[src/rtl/conv_loop_ctrl_pkg.sv]
// -----------------------------------------------------------------------------
// conv_loop_ctrl_pkg
// Shared definitions for the convolution loop scheduler:
//   - state_e      : scheduler FSM states
//   - GAP_CYC_DEF  : default number of drain cycles after each kx pass
//   - GAP_CNT_W    : width of the drain-gap counter (covers 1..15 cycles)
//   - NUM_LEVELS   : depth of the co/ky/kx/wo/ci loop nest
// -----------------------------------------------------------------------------
package conv_loop_ctrl_pkg;

    typedef enum logic [2:0] {
        ST_IDLE      = 3'd0,
        ST_WAIT_LOAD = 3'd1,
        ST_RUN       = 3'd2,
        ST_GAP       = 3'd3,
        ST_DONE      = 3'd4
    } state_e;

    localparam int GAP_CYC_DEF = 4;
    localparam int GAP_CNT_W   = 4;
    localparam int NUM_LEVELS  = 5;

endpackage : conv_loop_ctrl_pkg

[src/rtl/conv_loop_ctrl_loop_cnt_nest.sv]
// -----------------------------------------------------------------------------
// loop_cnt_nest
// Five cascaded wrap counters forming the loop nest, innermost first:
// ci, wo, kx, ky, co. Level i steps when every inner level sits at its
// terminal count while the nest is stepped; each level wraps to 0 after
// reaching limit-1. The counters always hold the indices of the NEXT step
// to be issued, so the carry outputs describe the step being issued now.
//
// Ports:
//   clk          clock
//   rst          synchronous active-high reset
//   clr          synchronous clear of all levels (job start)
//   en           issue one step of the nest this cycle
//   ci_lim..     iteration counts per level (non-zero while stepping)
//   ci_cnt       ci index of the step being issued
//   ky_cnt       ky index of the step being issued
//   pass_carry   issued step is the last of its kx pass (ci and wo terminal)
//   final_carry  issued step is the last step of the whole nest
// -----------------------------------------------------------------------------
module loop_cnt_nest
    import conv_loop_ctrl_pkg::*;
#(
    parameter int DEPTHWIDTH = 9,
    parameter int KWIDTH     = 4
) (
    input  logic                  clk,
    input  logic                  rst,
    input  logic                  clr,
    input  logic                  en,
    input  logic [DEPTHWIDTH-1:0] ci_lim,
    input  logic [DEPTHWIDTH-1:0] wo_lim,
    input  logic [KWIDTH-1:0]     kx_lim,
    input  logic [KWIDTH-1:0]     ky_lim,
    input  logic [DEPTHWIDTH-1:0] co_lim,
    output logic [DEPTHWIDTH-1:0] ci_cnt,
    output logic [KWIDTH-1:0]     ky_cnt,
    output logic                  pass_carry,
    output logic                  final_carry
);

    logic [DEPTHWIDTH-1:0] ci_r;
    logic [DEPTHWIDTH-1:0] wo_r;
    logic [KWIDTH-1:0]     kx_r;
    logic [KWIDTH-1:0]     ky_r;
    logic [DEPTHWIDTH-1:0] co_r;

    // bit 0 = ci level ... bit 4 = co level
    logic [NUM_LEVELS-1:0] tc_s;
    logic [NUM_LEVELS-1:0] carry_s;

    // Terminal-count detection and the ripple of carries up the nest.
    always_comb begin
        tc_s[0] = (ci_r == (ci_lim - DEPTHWIDTH'(1)));
        tc_s[1] = (wo_r == (wo_lim - DEPTHWIDTH'(1)));
        tc_s[2] = (kx_r == (kx_lim - KWIDTH'(1)));
        tc_s[3] = (ky_r == (ky_lim - KWIDTH'(1)));
        tc_s[4] = (co_r == (co_lim - DEPTHWIDTH'(1)));
        carry_s[0] = en & tc_s[0];
        for (int i = 1; i < NUM_LEVELS; i++) begin
            carry_s[i] = carry_s[i-1] & tc_s[i];
        end
    end

    // Wrap counters: each level advances on the carry from the level inside it.
    always_ff @(posedge clk) begin
        if (rst || clr) begin
            ci_r <= '0;
            wo_r <= '0;
            kx_r <= '0;
            ky_r <= '0;
            co_r <= '0;
        end else begin
            if (en) begin
                ci_r <= tc_s[0] ? '0 : ci_r + DEPTHWIDTH'(1);
            end
            if (carry_s[0]) begin
                wo_r <= tc_s[1] ? '0 : wo_r + DEPTHWIDTH'(1);
            end
            if (carry_s[1]) begin
                kx_r <= tc_s[2] ? '0 : kx_r + KWIDTH'(1);
            end
            if (carry_s[2]) begin
                ky_r <= tc_s[3] ? '0 : ky_r + KWIDTH'(1);
            end
            if (carry_s[3]) begin
                co_r <= tc_s[4] ? '0 : co_r + DEPTHWIDTH'(1);
            end
        end
    end

    assign ci_cnt      = ci_r;
    assign ky_cnt      = ky_r;
    assign pass_carry  = carry_s[1];
    assign final_carry = carry_s[NUM_LEVELS-1];

endmodule : loop_cnt_nest

[src/rtl/conv_loop_ctrl.sv]
// -----------------------------------------------------------------------------
// conv_loop_ctrl
// Loop scheduler for one convolution layer tile. After a start pulse it
// captures the tile configuration, waits for the weights to be resident,
// then walks the co / ky / kx / wo / ci nest issuing one buffer read per
// cycle. Each kx pass is followed by a one-cycle line-end pulse (first gap
// cycle) and GAP_CYC idle cycles that let the processing pipeline drain.
//
// Ports:
//   I_clk, I_rst            clock, synchronous active-high reset
//   I_start                 job start pulse (honoured only when idle)
//   I_load_done             weights resident (level)
//   I_kx_num, I_ky_num      kernel width / height in iterations
//   I_ciGroup, I_woGroup,
//   I_coGroup               ci / wo / co group counts
//   O_rd_dv                 read strobe, one per nest step
//   O_rd_fdepth             feature depth = wo*ciGroup + ci
//   O_rd_wdepth             weight depth  = pass_base + ci
//   O_ky                    ky index of the current pass
//   O_compute_en            high from first read until the job ends
//   O_line_end              pulse in the cycle after each pass's last read
//   O_busy                  scheduler not idle
//   O_done                  one-cycle job completion pulse
// All outputs are registered and reset to 0.
// -----------------------------------------------------------------------------
module conv_loop_ctrl
    import conv_loop_ctrl_pkg::*;
#(
    parameter int DEPTHWIDTH = 9,
    parameter int KWIDTH     = 4,
    parameter int GAP_CYC    = GAP_CYC_DEF
) (
    input  logic                  I_clk,
    input  logic                  I_rst,
    input  logic                  I_start,
    input  logic                  I_load_done,
    input  logic [KWIDTH-1:0]     I_kx_num,
    input  logic [KWIDTH-1:0]     I_ky_num,
    input  logic [DEPTHWIDTH-1:0] I_ciGroup,
    input  logic [DEPTHWIDTH-1:0] I_woGroup,
    input  logic [DEPTHWIDTH-1:0] I_coGroup,
    output logic                  O_rd_dv,
    output logic [DEPTHWIDTH-1:0] O_rd_fdepth,
    output logic [DEPTHWIDTH-1:0] O_rd_wdepth,
    output logic [KWIDTH-1:0]     O_ky,
    output logic                  O_compute_en,
    output logic                  O_line_end,
    output logic                  O_busy,
    output logic                  O_done
);

    state_e state_r;
    state_e next_state_s;

    // Configuration captured at the start cycle
    logic [KWIDTH-1:0]     kx_num_r;
    logic [KWIDTH-1:0]     ky_num_r;
    logic [DEPTHWIDTH-1:0] ci_group_r;
    logic [DEPTHWIDTH-1:0] wo_group_r;
    logic [DEPTHWIDTH-1:0] co_group_r;

    // Address generation state
    logic [DEPTHWIDTH-1:0] f_cnt_r;
    logic [DEPTHWIDTH-1:0] w_base_r;
    logic                  pass_last_r;
    logic                  job_last_r;
    logic [GAP_CNT_W-1:0]  gap_cnt_r;

    // Registered outputs
    logic                  rd_dv_r;
    logic [DEPTHWIDTH-1:0] rd_fdepth_r;
    logic [DEPTHWIDTH-1:0] rd_wdepth_r;
    logic [KWIDTH-1:0]     ky_r;
    logic                  compute_en_r;
    logic                  line_end_r;
    logic                  busy_r;
    logic                  done_r;

    logic                  capture_s;
    logic                  issue_s;
    logic                  empty_s;
    logic                  gap_last_s;
    logic [DEPTHWIDTH-1:0] ci_cnt_s;
    logic [KWIDTH-1:0]     ky_cnt_s;
    logic                  pass_carry_s;
    logic                  final_carry_s;

    // A zero in any captured count means there is nothing to issue.
    assign empty_s = (kx_num_r   == KWIDTH'(0))     ||
                     (ky_num_r   == KWIDTH'(0))     ||
                     (ci_group_r == DEPTHWIDTH'(0)) ||
                     (wo_group_r == DEPTHWIDTH'(0)) ||
                     (co_group_r == DEPTHWIDTH'(0));

    assign gap_last_s = (gap_cnt_r == GAP_CNT_W'(GAP_CYC - 1));

    loop_cnt_nest #(
        .DEPTHWIDTH (DEPTHWIDTH),
        .KWIDTH     (KWIDTH)
    ) u_nest (
        .clk         (I_clk),
        .rst         (I_rst),
        .clr         (capture_s),
        .en          (issue_s),
        .ci_lim      (ci_group_r),
        .wo_lim      (wo_group_r),
        .kx_lim      (kx_num_r),
        .ky_lim      (ky_num_r),
        .co_lim      (co_group_r),
        .ci_cnt      (ci_cnt_s),
        .ky_cnt      (ky_cnt_s),
        .pass_carry  (pass_carry_s),
        .final_carry (final_carry_s)
    );

    // Next-state logic. issue_s means "the next cycle shows a read", so the
    // registered read outputs line up with the RUN state.
    always_comb begin
        next_state_s = state_r;
        issue_s      = 1'b0;
        capture_s    = 1'b0;
        case (state_r)
            ST_IDLE: begin
                if (I_start) begin
                    next_state_s = ST_WAIT_LOAD;
                    capture_s    = 1'b1;
                end else begin
                    next_state_s = ST_IDLE;
                end
            end
            ST_WAIT_LOAD: begin
                if (I_load_done) begin
                    if (empty_s) begin
                        next_state_s = ST_DONE;
                    end else begin
                        next_state_s = ST_RUN;
                        issue_s      = 1'b1;
                    end
                end else begin
                    next_state_s = ST_WAIT_LOAD;
                end
            end
            ST_RUN: begin
                // pass_last_r marks the read shown this cycle as the pass's last
                if (pass_last_r) begin
                    next_state_s = ST_GAP;
                end else begin
                    next_state_s = ST_RUN;
                    issue_s      = 1'b1;
                end
            end
            ST_GAP: begin
                if (gap_last_s) begin
                    if (job_last_r) begin
                        next_state_s = ST_DONE;
                    end else begin
                        next_state_s = ST_RUN;
                        issue_s      = 1'b1;
                    end
                end else begin
                    next_state_s = ST_GAP;
                end
            end
            ST_DONE: begin
                next_state_s = ST_IDLE;
            end
            default: begin
                next_state_s = ST_IDLE;
            end
        endcase
    end

    // State register.
    always_ff @(posedge I_clk) begin
        if (I_rst) begin
            state_r <= ST_IDLE;
        end else begin
            state_r <= next_state_s;
        end
    end

    // Configuration capture; inputs are not looked at again during the job.
    always_ff @(posedge I_clk) begin
        if (I_rst) begin
            kx_num_r   <= '0;
            ky_num_r   <= '0;
            ci_group_r <= '0;
            wo_group_r <= '0;
            co_group_r <= '0;
        end else if (capture_s) begin
            kx_num_r   <= I_kx_num;
            ky_num_r   <= I_ky_num;
            ci_group_r <= I_ciGroup;
            wo_group_r <= I_woGroup;
            co_group_r <= I_coGroup;
        end
    end

    // Depth address generation: fdepth is a per-pass running count, wdepth is
    // the pass base plus ci; both wrap naturally at the register width.
    always_ff @(posedge I_clk) begin
        if (I_rst) begin
            f_cnt_r     <= '0;
            w_base_r    <= '0;
            pass_last_r <= 1'b0;
            job_last_r  <= 1'b0;
            rd_fdepth_r <= '0;
            rd_wdepth_r <= '0;
            ky_r        <= '0;
        end else if (capture_s) begin
            f_cnt_r     <= '0;
            w_base_r    <= '0;
            pass_last_r <= 1'b0;
            job_last_r  <= 1'b0;
        end else if (issue_s) begin
            rd_fdepth_r <= f_cnt_r;
            rd_wdepth_r <= w_base_r + ci_cnt_s;
            ky_r        <= ky_cnt_s;
            pass_last_r <= pass_carry_s;
            job_last_r  <= final_carry_s;
            if (pass_carry_s) begin
                f_cnt_r  <= '0;
                w_base_r <= w_base_r + ci_group_r;
            end else begin
                f_cnt_r  <= f_cnt_r + DEPTHWIDTH'(1);
            end
        end
    end

    // Drain-gap cycle counter, running only while in GAP.
    always_ff @(posedge I_clk) begin
        if (I_rst) begin
            gap_cnt_r <= '0;
        end else if (state_r == ST_GAP) begin
            gap_cnt_r <= gap_cnt_r + GAP_CNT_W'(1);
        end else begin
            gap_cnt_r <= '0;
        end
    end

    // Status/strobe outputs, registered from the next-state decision.
    always_ff @(posedge I_clk) begin
        if (I_rst) begin
            rd_dv_r      <= 1'b0;
            line_end_r   <= 1'b0;
            done_r       <= 1'b0;
            busy_r       <= 1'b0;
            compute_en_r <= 1'b0;
        end else begin
            rd_dv_r    <= issue_s;
            line_end_r <= (state_r == ST_RUN) && pass_last_r;
            done_r     <= (next_state_s == ST_DONE);
            busy_r     <= (next_state_s != ST_IDLE);
            if (next_state_s == ST_IDLE) begin
                compute_en_r <= 1'b0;
            end else if (issue_s) begin
                compute_en_r <= 1'b1;
            end
        end
    end

    assign O_rd_dv      = rd_dv_r;
    assign O_rd_fdepth  = rd_fdepth_r;
    assign O_rd_wdepth  = rd_wdepth_r;
    assign O_ky         = ky_r;
    assign O_compute_en = compute_en_r;
    assign O_line_end   = line_end_r;
    assign O_busy       = busy_r;
    assign O_done       = done_r;

endmodule : conv_loop_ctrl

[config.mk]
export PLATFORM = asap7
export DESIGN_NAME = conv_loop_ctrl
export DESIGN_NICKNAME = d
export VERILOG_FILES = /design/src/rtl/conv_loop_ctrl_pkg.sv /design/src/rtl/conv_loop_ctrl_loop_cnt_nest.sv /design/src/rtl/conv_loop_ctrl.sv
export SDC_FILE = /design/constraint.sdc
export NUM_CORES = 1
export LEC_CHECK = 0
export ABC_AREA = 1
export BUFFER_PORTS_ARGS = -buffer_cell BUFx2_ASAP7_75t_R
export CORE_MARGIN = 0.75
export CORE_UTILIZATION = 55
export CORNER = WC
export CTS_BUF_LIST = BUFx4_ASAP7_75t_R BUFx8_ASAP7_75t_R
export CTS_CLUSTER_DIAMETER = 20
export CTS_CLUSTER_SIZE = 25
export DETAILED_ROUTE_END_ITERATION = 12
export HOLD_SLACK_MARGIN = 6.0
export PLACE_DENSITY = 0.83
export SLEW_MARGIN = 25
export SYNTH_ARGS = -nofsm -noshare
export SYNTH_HDL_FRONTEND = slang
export SYNTH_HIERARCHICAL = 1
export SYNTH_MINIMUM_KEEP_SIZE = 0
export SYNTH_SLANG_ARGS = --single-unit
[constraint.sdc]
# times in ps, capacitances in fF
create_clock -name I_clk -period 1660 [get_ports I_clk]
set_input_delay 166 -clock I_clk [delete_from_list [all_inputs] [get_ports I_clk]]
set_output_delay 166 -clock I_clk [all_outputs]
set_load 1 [all_outputs]
==> results of run 1 <==
==> cell type report <==
type	count	area (um2)	area share
Inverter	166	7.38	0.0564
Tap cell	108	3.15	0.0241
Clock buffer	21	3.38	0.0258
Clock inverter	9	0.598	0.00457
Multi-Input combinational cell	670	75.1	0.574
Timing Repair Buffer	71	5.38	0.0411
Sequential cell	123	35.9	0.274
==> where the power goes <==
part | total (mW) | leakage [nW] | switching [mW] | internal, mW
clock network | 0.0581 | 70.8 | 0.0262 | 0.0318
logic | 0.0582 | 1180 | 0.0322 | 0.0248
registers | 0.0784 | 321 | 0.00254 | 0.0755
==> Yosys cell counts (all sizes together) <==
library cell	count
FA	5
AOI22	2
AND3	40
XOR2	54
NAND2	119
NOR3	18
AO21	19
AOI21	70
OAI22	2
DFFHQN	123
BUF	31
XNOR2	18
OA21	91
OAI21	45
MAJ	2
OR3	16
NAND3	26
AO22	1
AND2	29
INV	166
OR4	3
OR2	4
AND4	5
AOI211	11
NOR2	90
==> state kept, by name, summed over array words and instances, names as in the netlist, 3 cells and up <==
| signal | flops |
|---|---|
| state_r | 3 |
| O_rd_fdepth | 9 |
| u_nest/ky_cnt | 4 |
| u_nest/co_r | 9 |
| u_nest/ci_cnt | 9 |
| u_nest/kx_r | 4 |
| co_group_r | 9 |
| O_ky | 4 |
| kx_num_r | 4 |
| O_rd_wdepth | 9 |
| u_nest/wo_r | 9 |
| gap_cnt_r | 4 |
| ky_num_r | 4 |
| f_cnt_r | 9 |
| w_base_r | 9 |
| ci_group_r | 9 |
| wo_group_r | 9 |
==> cells by family after synthesis <==
| kind of cell | count (synthesis) |
|---|---|
| AND/OR/NAND/NOR | 350 |
| buffers and inverters | 197 |
| flip-flops | 123 |
| XOR/XNOR | 72 |
| adder cells (fa/ha/maj) | 7 |
| AO/OA/AOI/OAI | 241 |
==> stage by stage <==
stage                     worst slack [ps]  hold WS, ps  instance area (um2)
after floorplan                        852         82.6                  121
after global placement                 648         83.7                  127
after detailed placement               631         85.4                  127
after CTS                              651         81.8                  131
after global routing                   605         77.8                  131
final                                  640         81.3                  131
==> worst min-delay path by stage <==
stage	from	end	cells after the start	slack, ps
2_1_floorplan	f_cnt_r[5]$_SDFFE_PP0P_	O_rd_fdepth[5]$_SDFFE_PP0P_	1	83
3_3_place_gp	f_cnt_r[5]$_SDFFE_PP0P_	O_rd_fdepth[5]$_SDFFE_PP0P_	1	84
3_5_place_dp	f_cnt_r[5]$_SDFFE_PP0P_	O_rd_fdepth[5]$_SDFFE_PP0P_	1	85
4_1_cts	f_cnt_r[8]$_SDFFE_PP0P_	O_rd_fdepth[8]$_SDFFE_PP0P_	1	82
5_1_grt	I_ky_num[3]	ky_num_r[3]$_SDFFE_PP0P_	2	78
6_report	f_cnt_r[8]$_SDFFE_PP0P_	O_rd_fdepth[8]$_SDFFE_PP0P_	1	81
==> routing by layer <==
layer	vias to the layer above	track usage	routed length [um]
M5	0	0.0218	37
M1	3255	-	-
M2	4156	0.218	808
M6	0	0	0
M3	292	0.203	1020
M7	-	0	0
M4	43	0.0225	132
==> out/results.txt, run 1 <==
CP Class - flop to flop
fraction of the mapped netlist area in adder cells - 0.0106
Die ar. - 267 um2
Core Util, Final - 0.607
TritonRoute pass-1 iters - 4
Syn Inst Count - 990
placer congestion estimate - 0.547
#FFs+latches synth - 123
syn_area_per_cell - 0.122 um2
largest net degree at the start of global routing - 36
H-tree depth - 4
post-synthesis xor/xnor area fraction - 0.0957
DR vias/cell - 6.63
HP Class - flop to flop
endpoints failing hold - 0
CTS buffer count - 17
Synth top area share - 0.296
Sink Count - 123
Critical Path Most Common Cell - NOR2x1
worst r2r dst - f_cnt_r[0]$_SDFFE_PP0P_
critical-path cell list - NOR2x1 > AND3x2 > AND2x2 > AOI22x1 > NAND2x2 > INVx1 > AOI21x1 > OAI21x1 > NOR2x1 > NAND3x1 > NOR2x1 > NAND2x2 > NOR2x2 > INVx1 > AOI21x1 > INVx2 > NAND2x1 > NOR2x1
Root Buffer - BUFx4
Port Buffers - 65
placed cells - 1136
post-route setup TNS - 0 ps
Design Power - 0.195 mW
TritonCTS clock tree - built
Die Y - 16.3 um
Iteration-0 DRC Markers - 149
commonest non-fill, non-tap cells in the layout - 160 x INVx1, 123 x DFFHQNx1, 116 x NAND2x1
sequential area share after synthesis - 0.296
IO Pins - 66
Chip Width - 16.3 um
Worst Path Buf+Inv - 3
Tmin final - 1020 ps
vias in the first global route - 7388
post-CTS setup buffer count - 0
final net count - 1093
Crit. End Element - flop
Crit. path cell count - 18
vias after detailed routing - 7746
Fillers - 1140
CP max FO - 26
Synth area leaders - DFFHQNx1 30%, NAND2x1 8.4%, OA21x2 7.7%
DR WL/cell - 1.71 um
crit path DAT - 1123 ps
upper clock frequency limit - 981 MHz
RSZ-0062 raised after global routing - false
DRT Wirelength - 1990 um
CP delay by family, top - simple AND/OR/NAND/NOR gates
Cell Pwr Density - 1490 nW/um2
complex-gate fraction of the synthesized area - 0.223
Starting Density - 0.561
Worst setup endpoint - f_cnt_r[0]$_SDFFE_PP0P_
post-synthesis simple-gate area fraction - 0.291
Total GRT Usage - 0.0961
Synthesized Nets - 1034
Max IR drop VDD - 0.000582 V
DRC viols - 0
status - finished clean
Reg2Reg Depth - 18
leakage - 1570 nW
share of layout cells above drive strength 1 - 0.300
slowest stage delay, CP - 119 ps
Post-CTS Hold Buffers - 0
Yosys top cell by area - DFFHQNx1
Unique masters post-synth - 38
Final Skew - 8.16 ps
Reg clk slew, reported paths - 24 ps
Final ANT Viol Nets - 0
largest family of logic cells by synthesized area - simple AND/OR/NAND/NOR gates
P&R area growth vs syn - 8.17%
Core Box Area - 216 um2
worst path required time - 1763 ps
Slowest-stage cell, CP - AOI21x1
Final Max Slew Viols - 0
antenna diode count - 0
Worst R2R Setup Slack - 640 ps
global-route wire length before repair - 3340 um
worst skew pair latency - 115 ps
clk buf depth - 2
synthesized area - 121 um2
Rel. slew slack - 0.327
synth warn - 33
Rows - 54
Non-Filler Instances - 1168
post-CTS sizing - 0
Setup violations, final - 0
max-cap check violation count - 0
Final Cycle Share - 0.614
most common cell after layout, fill and taps aside - INVx1
total grt overflow - 0
worst slew pin tran - 215 ps
CP Launch Point - gap_cnt_r[0]$_SDFF_PP0_
CP Launch Type - flop
worst reg2reg path startpoint - gap_cnt_r[0]$_SDFF_PP0_
post-DP HPWL - 1560 um
Note: power is estimated with default switching activity, not from simulation.
==> inputs of run 2 (changes only) <==
==> constraint.sdc (replaced) <==
# times in ps, capacitances in fF
create_clock -name I_clk -period 950 [get_ports I_clk]
set_input_delay 95 -clock I_clk [delete_from_list [all_inputs] [get_ports I_clk]]
set_output_delay 95 -clock I_clk [all_outputs]
set_load 1 [all_outputs]
==> run 2 against run 1 <==
  * Utilization rose by 0.054 points
  * Register-to-register slack worse by 530 ps
  * Global-route usage is 0.061 points lower
  * Clock skew shrank 0.73 ps
  * Sequential power is 73% higher
  * First-iteration DRC count down 28%
  * Largest cell class unchanged
  * Critical path type unchanged
==> out/results.txt, run 2 (same netlist as run 1, synthesis figures left out) <==
Chip Width - 16.3 um
worst r2r dst - f_cnt_r[0]$_SDFFE_PP0P_
RSZ-0062 raised after global routing - false
worst reg2reg path startpoint - state_r[1]$_SDFF_PP0_
commonest non-fill, non-tap cells in the layout - 160 x INVx1, 123 x DFFHQNx1, 116 x NAND2x1
share of layout cells above drive strength 1 - 0.300
Final Cycle Share - 0.889
post-CTS setup buffer count - 0
Die Y - 16.3 um
CP max FO - 13
Port Buffers - 65
Worst R2R Setup Slack - 106 ps
P&R area growth vs syn - 8.27%
TritonCTS clock tree - built
status - finished clean
HP Class - input port to flop
DRC viols - 0
largest net degree at the start of global routing - 56
IO Pins - 66
antenna diode count - 0
placer congestion estimate - 0.549
CTS buffer count - 17
Setup violations, final - 0
post-route setup slack - 106 ps
H-tree depth - 4
worst skew pair latency - 116 ps
Crit. End Element - flop
post-CTS sizing - 0
vias in the first global route - 7446
total grt overflow - 0
most common cell after layout, fill and taps aside - INVx1
Starting Density - 0.561
upper clock frequency limit - 1180 MHz
Design Power - 0.346 mW
Sink Count - 123
leakage - 1570 nW
hold depth - 2
WHS - 14.0 ps
Rows - 54
Post-CTS Hold Buffers - 0
Total GRT Usage - 0.0955
Worst Hold Launch - I_woGroup[5]
post-placement worst setup slack - 123 ps
endpoints failing hold - 0
post-route setup TNS - 0 ps
clk buf depth - 2
vias after detailed routing - 7769
slowest stage delay, CP - 118 ps
crit path DAT - 951 ps
post-route cell area - 131 um2
Reg2Reg Depth - 17
post-DP HPWL - 1540 um
Cell Pwr Density - 2640 nW/um2
critical-path cell list - INVx1 > AND3x1 > AOI22x1 > NAND2x2 > INVx1 > AOI21x1 > OAI21x1 > NOR2x1 > NAND3x1 > NOR2x1 > NAND2x2 > NOR2x2 > INVx1 > AOI21x1 > INVx2 > NAND2x1 > NOR2x1
Final Max Slew Viols - 0
Rel. slew slack - 0.339
final net count - 1091
global-route wire length before repair - 3330 um
Hold Path End - wo_group_r[5]$_SDFFE_PP0P_
max-cap check violation count - 0
worst path required time - 1056 ps
Iteration-0 DRC Markers - 107
DR WL/cell - 1.70 um
DRT Wirelength - 1980 um
Max IR drop VDD - 0.000909 V
Root Buffer - BUFx4
Core Box Area - 216 um2
Final ANT Viol Nets - 0
TritonRoute pass-1 iters - 4
worst slew pin tran - 212 ps
Die ar. - 267 um2
DR vias/cell - 6.65
CP Launch Type - flop
Slowest-stage cell, CP - AOI21x1
CP Class - flop to flop
Tmin final - 844 ps
Reg clk slew, reported paths - 25 ps
Final Skew - 7.43 ps
Post-DP Area - 127 um2
## run 2: area by class of cell
cell class | count | area, um2
fill | 1142 | 84.7
multi-input combinational | 670 | 75.1
sequential | 123 | 35.9
inverter | 166 | 7.39
timing repair buffer | 69 | 5.07
clock buffer | 19 | 3.25
tap | 108 | 3.15
clock inverter | 13 | 1.14
## run 2: worst max-delay path by stage
stage | from | end | cells after the start | slack [ps]
5_1_grt | gap_cnt_r[0]$_SDFF_PP0_ | f_cnt_r[0]$_SDFFE_PP0P_ | 18 | 63
4_1_cts | gap_cnt_r[0]$_SDFF_PP0_ | f_cnt_r[0]$_SDFFE_PP0P_ | 18 | 113
2_1_floorplan | gap_cnt_r[0]$_SDFF_PP0_ | w_base_r[0]$_SDFFE_PP0P_ | 19 | 149
3_3_place_gp | gap_cnt_r[0]$_SDFF_PP0_ | f_cnt_r[0]$_SDFFE_PP0P_ | 18 | 137
6_report | state_r[1]$_SDFF_PP0_ | f_cnt_r[0]$_SDFFE_PP0P_ | 17 | 106
3_5_place_dp | gap_cnt_r[0]$_SDFF_PP0_ | f_cnt_r[0]$_SDFFE_PP0P_ | 18 | 123
## run 2: power by group
group          switching [mW]  internal [mW]  total, mW
combinational          0.0558         0.0430      0.100
sequential            0.00433          0.132      0.136
clock                  0.0525         0.0571      0.110
## run 2: through the flow
step,cells,utilization
finish,1168,0.607
global route,1168,0.607
global placement,1136,0.587
floorplan,990,-
CTS,1168,0.607
detailed placement,1136,0.587
## run 2: layer usage
metal  up-vias  wire length (um)  GRT usage
M7           -                 0          0
M1        3256                 -          -
M4          45               128     0.0268
M5           0                28     0.0169
M3         277              1030      0.205
M2        4191               790      0.213
M6           0                 0          0
## run 2: critical path: cells and delay by family (launching register included)
kind	cells	cell delay, ps
flip-flops	1	103
AND/OR/NAND/NOR	9	303
AO/OA/AOI/OAI	4	233
buffers and inverters	4	186
